==> config.mk <==
export PLATFORM = ihp-sg13g2
export DESIGN_NAME = tx_port_gearbox
export DESIGN_NICKNAME = d
export VERILOG_FILES = /design/src/rtl/tx_port_gearbox.sv
export SDC_FILE = /design/constraint.sdc
export NUM_CORES = 2
export LEC_CHECK = 0
export BUFFER_PORTS_ARGS = -buffer_cell sg13g2_buf_2
export CORE_ASPECT_RATIO = 0.5
export CORE_MARGIN = 17
export CORE_UTILIZATION = 36
export DETAILED_ROUTE_END_ITERATION = 10
export SYNTH_ARGS = -nofsm -noshare
export SYNTH_HDL_FRONTEND = slang
export SYNTH_MEMORY_MAX_BITS = 65536
export SYNTH_SLANG_ARGS = --single-unit
==> constraint.sdc <==
create_clock -name clk -period 2.97 [get_ports clk]
set_input_delay 0.594 -clock clk [delete_from_list [all_inputs] [get_ports clk]]
set_output_delay 0.594 -clock clk [all_outputs]
set_load 0.02 [all_outputs]
==> src/rtl/tx_port_gearbox.sv <==
// Per-port egress adapter: buffers 512-bit cells and serialises them into OUT_W-bit MAC beats.
// Define TX_GEARBOX_SAF_EN for store-and-forward release; the default build is cut-through.

module tx_port_gearbox #(
    parameter int unsigned DEPTH = 8,
    parameter int unsigned OUT_W = 64
) (
    input  logic               clk,
    input  logic               rst_n,
    input  logic               in_valid,
    input  logic               in_sof,
    input  logic               in_eof,
    input  logic [6:0]         in_eop_len,
    input  logic [511:0]       in_data,
    output logic               in_ready,
    output logic               m_valid,
    output logic [OUT_W-1:0]   m_data,
    output logic [OUT_W/8-1:0] m_keep,
    output logic               m_sof,
    output logic               m_eof,
    input  logic               m_ready,
    output logic [31:0]        pkt_cnt,
    output logic [15:0]        err_cnt
);

    localparam int unsigned BEATS = 512 / OUT_W;
    localparam int unsigned BYTES = OUT_W / 8;
    localparam int unsigned AW    = $clog2(DEPTH);
    localparam int unsigned BIW   = $clog2(BEATS);
    localparam int unsigned BSH   = $clog2(BYTES);
    localparam logic [AW:0] FULL_CNT = (AW+1)'(DEPTH);

    typedef enum logic [0:0] {StIdle, StStream} state_e;

    logic [511:0] r_mem_data [DEPTH];
    logic         r_mem_sof  [DEPTH];
    logic         r_mem_eof  [DEPTH];
    logic [6:0]   r_mem_len  [DEPTH];

    logic [AW:0]    r_wptr, r_rptr;
    logic           r_in_ready;
    logic           r_in_pkt;
    logic [BIW-1:0] r_beat_idx;
    state_e         r_state, w_state_nxt;
    logic [31:0]    r_pkt_cnt;
    logic [15:0]    r_err_cnt;

    logic [AW:0]    w_count, w_wptr_nxt, w_rptr_nxt;
    logic           w_empty;
    logic           w_in_fire, w_push, w_frame_err;
    logic [6:0]     w_len_norm;
    logic [511:0]   w_head_data;
    logic           w_head_sof, w_head_eof;
    logic [6:0]     w_head_len;
    logic [5:0]     w_len_m1;
    logic [BIW-1:0] w_last_idx;
    logic           w_last_beat;
    logic [BSH:0]   w_tail_bytes;
    logic [BYTES-1:0] w_tail_keep;
    logic [BEATS-1:0][OUT_W-1:0] w_beats;
    logic           w_release, w_ct_force, w_ct_err;
    logic           w_m_valid, w_out_fire, w_pop;
    logic [1:0]     w_err_inc;
    logic [16:0]    w_err_sum;

    // Input side: framing tracker decides whether an accepted cell is written.
    assign w_count     = r_wptr - r_rptr;
    assign w_empty     = (w_count == '0);
    assign w_in_fire   = in_valid && r_in_ready;
    assign w_frame_err = w_in_fire && (in_sof ? r_in_pkt : !r_in_pkt);
    assign w_push      = w_in_fire && (in_sof || r_in_pkt);
    assign w_len_norm  = (in_eop_len == 7'd0 || in_eop_len > 7'd64) ? 7'd64 : in_eop_len;

    always_ff @(posedge clk) begin
        if (w_push) begin
            r_mem_data[r_wptr[AW-1:0]] <= in_data;
            r_mem_sof[r_wptr[AW-1:0]]  <= in_sof;
            r_mem_eof[r_wptr[AW-1:0]]  <= in_eof;
            r_mem_len[r_wptr[AW-1:0]]  <= w_len_norm;
        end
    end

    // Head cell and beat selection
    assign w_head_data  = r_mem_data[r_rptr[AW-1:0]];
    assign w_head_sof   = r_mem_sof[r_rptr[AW-1:0]];
    assign w_head_eof   = r_mem_eof[r_rptr[AW-1:0]];
    assign w_head_len   = r_mem_len[r_rptr[AW-1:0]];
    assign w_len_m1     = 6'(w_head_len - 7'd1);
    assign w_last_idx   = w_len_m1[5:BSH];
    assign w_last_beat  = w_head_eof ? (r_beat_idx == w_last_idx) : (&r_beat_idx);
    assign w_tail_bytes = {1'b0, w_len_m1[BSH-1:0]} + (BSH+1)'(1);
    assign w_tail_keep  = ~({BYTES{1'b1}} >> w_tail_bytes);
    assign w_beats      = w_head_data;

`ifdef TX_GEARBOX_SAF_EN
    logic [AW:0] r_cpl_cnt;
    logic        r_out_mid;
    logic        w_full;

    assign w_full     = (w_count == FULL_CNT);
    // A full FIFO with no complete packet can never complete one: release it cut-through.
    assign w_ct_force = !w_empty && !r_out_mid && (r_cpl_cnt == '0) && w_full;
    assign w_release  = !w_empty && (r_out_mid || (r_cpl_cnt != '0) || w_full);

    always_ff @(posedge clk or negedge rst_n) begin
        if (!rst_n) begin
            r_cpl_cnt <= '0;
            r_out_mid <= 1'b0;
        end else begin
            r_cpl_cnt <= r_cpl_cnt + (AW+1)'(w_push && in_eof) - (AW+1)'(w_pop && w_head_eof);
            if (w_pop) r_out_mid <= !w_head_eof;
        end
    end
`else
    assign w_ct_force = 1'b0;
    assign w_release  = !w_empty;
`endif

    always_comb begin
        w_state_nxt = r_state;
        w_m_valid   = 1'b0;
        w_ct_err    = 1'b0;
        unique case (r_state)
            StIdle: begin
                if (w_release) begin
                    w_m_valid = 1'b1;
                    w_ct_err  = w_ct_force;
                    if (!(m_ready && w_last_beat)) w_state_nxt = StStream;
                end
            end
            StStream: begin
                w_m_valid = 1'b1;
                if (m_ready && w_last_beat) w_state_nxt = StIdle;
            end
            default: w_state_nxt = StIdle;
        endcase
    end

    assign w_out_fire = w_m_valid && m_ready;
    assign w_pop      = w_out_fire && w_last_beat;
    assign w_wptr_nxt = r_wptr + (AW+1)'(w_push);
    assign w_rptr_nxt = r_rptr + (AW+1)'(w_pop);
    assign w_err_inc  = {1'b0, w_frame_err} + {1'b0, w_ct_err};
    assign w_err_sum  = {1'b0, r_err_cnt} + {15'd0, w_err_inc};

    always_ff @(posedge clk or negedge rst_n) begin
        if (!rst_n) begin
            r_wptr     <= '0;
            r_rptr     <= '0;
            r_in_ready <= 1'b0;
            r_in_pkt   <= 1'b0;
            r_beat_idx <= '0;
            r_state    <= StIdle;
            r_pkt_cnt  <= '0;
            r_err_cnt  <= '0;
        end else begin
            r_wptr     <= w_wptr_nxt;
            r_rptr     <= w_rptr_nxt;
            r_in_ready <= ((w_wptr_nxt - w_rptr_nxt) != FULL_CNT);
            r_state    <= w_state_nxt;
            if (w_push) r_in_pkt <= !in_eof;
            if (w_pop) r_beat_idx <= '0;
            else if (w_out_fire) r_beat_idx <= r_beat_idx + BIW'(1);
            if (w_pop && w_head_eof) r_pkt_cnt <= r_pkt_cnt + 32'd1;
            r_err_cnt <= w_err_sum[16] ? 16'hFFFF : w_err_sum[15:0];
        end
    end

    // Outputs are zeroed whenever no beat is presented.
    assign in_ready = r_in_ready;
    assign m_valid  = w_m_valid;
    assign m_data   = w_m_valid ? w_beats[~r_beat_idx] : '0;
    assign m_keep   = !w_m_valid ? '0 : ((w_head_eof && w_last_beat) ? w_tail_keep : '1);
    assign m_sof    = w_m_valid && w_head_sof && (r_beat_idx == '0);
    assign m_eof    = w_m_valid && w_head_eof && w_last_beat;
    assign pkt_cnt  = r_pkt_cnt;
    assign err_cnt  = r_err_cnt;

endmodule

==> reports/metrics.cfg <==
[logic_synthesis]
synth_area_leaders=dfrbpq_1 59%, mux2_1 22%, mux4_1 13%
synthFlopType=dfrbpq_1
ys_types=40
yosysSeqAreaShare_pct=58.8
ys_seq_elements=4222
yosys.area.top_type=dfrbpq_1
synth.avg_cell_area_um2=28.8
syn_area_mm2=0.352
synth_top_cell_area_share_pct=58.8
synthCells=12204
ys_warn_count=1

[finish]
syn_to_final_growth_pct=24.0
n_fill_cell=52535
fin_nets=18614
regArea_mm2=0.207
drive_gt1_share_pct=14.7
stdcell_count=18231
multi_input_area_mm2=0.134

[routing]
ant_nets=0
totalWireLength_um=834000
drtIter0Drc=5719
vias=114403
avgRoutedWirePerCell_um=45.7
via_per_inst=6.28
dr.pass1.iters=5
drc_errors=0
wl_metal4_um=20400
wl_metal3_um=373000
metal2Wirelength_um=439000

[timing]
drv_slew=0
fin_setup_tns_ns=-10.72
hold_viol_final=0
fin_crit_sh_pct=115
finalWorstSetupSlack_ns=-0.439
period_minus_slack_ns=3.41
max-slew-margin-rel_pct=69.6
drv_fanout=10
clock_skew_ns=0.0171
max_freq_mhz=293
grt_setup_unrepaired=true
tightest_slew_ns=0.763
setup_viol=64
whs_ns=0.284

[power]
total_power_mw=261
power.density_mw_per_mm2=599
ir_drop_mv=17.5
p_leak_nw=37200

[place]
io_buffers=648
dp_cells=17379
gp_congestion=0.458
dp_hpwl_um=657000

[clocking]
cts.path.max_buffers=4
clock-sinks=4222
clock_latency_ns=0.53
clkTransAtPathRegs_ns=0.02
cts_tree=done
cts-root-buf=buf_16
htree_levels=7
cts_buffers=665

[global_route]
grt_overflow_total=0
track_usage_pct=9.76
antenna_found_initial=172
grt_pass1_wl_um=1160000
first_global_vias=125638
grt_max_degree=17

[floorplanning]
rows=184
fp.dieW_um=1430
taps=0
die_area_mm2=1.05
ios=649
core_area_mm2=0.972
die_h_um=733
initial_utilization_pct=36.2

[worst_hold_path]
min_path_cells=1
hold_path_class=reg -> reg

[run]
drv_cap=0

[setup_path]
path_max_fanout=8
reg2regPathDepth=14
regToRegSetupSlack_ns=0.32
worst_setup_path_start_kind=flop
crit_type=reg -> out
critPathRequiredTime_ns=2.38
end_kind=output pin
arrival_ns=2.82

[status]
outcome=finished, violations left
violations=fanout limit, setup timing

[layout by cell type (no fill, tap or decap), types with 12 or more instances in the layout]
| master | n |
|---|---|
| a21oi_1 | 112 |
| a21oi_2 | 63 |
| a221oi_1 | 50 |
| and2_1 | 40 |
| antennanp | 31 |
| buf_1 | 809 |
| buf_16 | 856 |
| buf_2 | 1040 |
| buf_4 | 263 |
| buf_8 | 317 |
| dfrbpq_1 | 4219 |
| inv_1 | 18 |
| mux2_1 | 4242 |
| mux2_2 | 40 |
| mux4_1 | 1198 |
| nand2_1 | 171 |
| nand2_2 | 23 |
| nand2b_1 | 51 |
| nand3_1 | 49 |
| nand4_1 | 12 |
| nor2_1 | 102 |
| nor2_2 | 33 |
| nor2b_1 | 38 |
| o21ai_1 | 159 |
| tiehi | 4160 |
| xnor2_1 | 44 |
| xor2_1 | 15 |
[worst max-delay path: stages, from the launching register on]
cell,delay [ns]
dfrbpq_2,0.21
buf_8,0.11
buf_4,0.13
buf_2,0.20
buf_1,0.20
mux4_1,0.19
mux4_1,0.16
nand2_1,0.10
o21ai_1,0.11
nor2_1,0.07
a221oi_1,0.48
buf_8,0.23
buf_16,0.08
[flip-flops by register name, summed over array words and instances (netlist names)]
name and cells:
r_mem_data 4096, r_mem_len 48, pkt_cnt 32, err_cnt 16
r_mem_eof 8, r_mem_sof 8, r_rptr 4, r_wptr 4
r_beat_idx 3, in_ready 1, r_in_pkt 1, r_state 1
[per-stage QoR]
step                worst slack, ns  utilization, %  instance area, µm²
detailed placement           -0.427            40.7              395000
CTS                          -0.787            44.7              435000
global route                 -0.827            44.9              436000
global placement             -0.434            40.7              395000
floorplan                     0.533               -              382000
finish                       -0.439            44.9              436000
[cell usage after synthesis, types with 7 or more instances]
library cell  instances
a21oi_1             174
a221oi_1             50
and2_1               45
and4_1                9
buf_1               905
buf_2               494
buf_4                38
buf_8                11
dfrbpq_1           4222
inv_1                20
mux2_1             4279
mux4_1             1198
nand2_1             194
nand2b_1             51
nand3_1              49
nand4_1              12
nor2_1              135
nor2b_1              48
nor4_2                7
o21ai_1             159
xnor2_1              44
xor2_1               15
[kinds of logic (layout without fill, tap and decap cells)]
family / after synthesis / in the layout / share of synthesized area, %
and+or+nand+nor: 577 / 577 / 1.39
xor gates and xnor gates: 59 / 59 / 0.243
buffers and inverters: 1473 / 3310 / 3.45
muxes: 5480 / 5480 / 35.0
DFF: 4222 / 4222 / 58.8
other: 1 / 4191 / 0.00206
AOI/OAI and AO/OA: 392 / 392 / 1.10
[routing by layer]
layer | up-vias | part of all wire [%] | GRT usage (%)
Metal1 | 57458 | - | -
Metal2 | 54904 | 53 | 23.1
Metal3 | 1829 | 45 | 16.2
Metal4 | 212 | 2.5 | 0.370
Metal5 | - | 0.20 | 0
[area by class of cell]
| cell class | count | share of cell area [%] |
|---|---|---|
| Sequential cell | 4222 | 47.4 |
| Multi-Input combinational cell | 6508 | 30.6 |
| Clock buffer | 777 | 8.08 |
| Timing Repair Buffer | 2511 | 6.93 |
| Tie cell | 4160 | 6.92 |
| Antenna cell | 31 | 0.0387 |
| Inverter | 21 | 0.0274 |
| Clock inverter | 1 | 0.00166 |
[what timing repair did]
action	CTS	global route
hold buffers	3	0
setup buffers	34	25
resized for setup	617	175
endpoints found under the hold margin	2	0
setup endpoints to repair	75	75
pin swaps	80	70
[report_power, final]
group | total (mW) | switching [mW] | internal (mW)
Combinational | 80.2 | 34.6 | 45.6
Clock | 56.4 | 18.5 | 37.9
Sequential | 125 | 9.77 | 115
Total | 261 | 62.9 | 198
[worst paths after layout]
path / startpoint / end
min in group asynchronous: rst_n / pkt_cnt[12]$_DFFE_PN0P_
max in group asynchronous: rst_n / err_cnt[4]$_DFF_PN0_
min: pkt_cnt[31]$_DFFE_PN0P_ / pkt_cnt[31]$_DFFE_PN0P_
min reg2reg: pkt_cnt[31]$_DFFE_PN0P_ / pkt_cnt[31]$_DFFE_PN0P_
max: r_rptr[1]$_DFF_PN0_ / m_data[62]
max reg2reg: r_rptr[1]$_DFF_PN0_ / pkt_cnt[31]$_DFFE_PN0P_
Note: power is estimated with default switching activity, not from simulation.
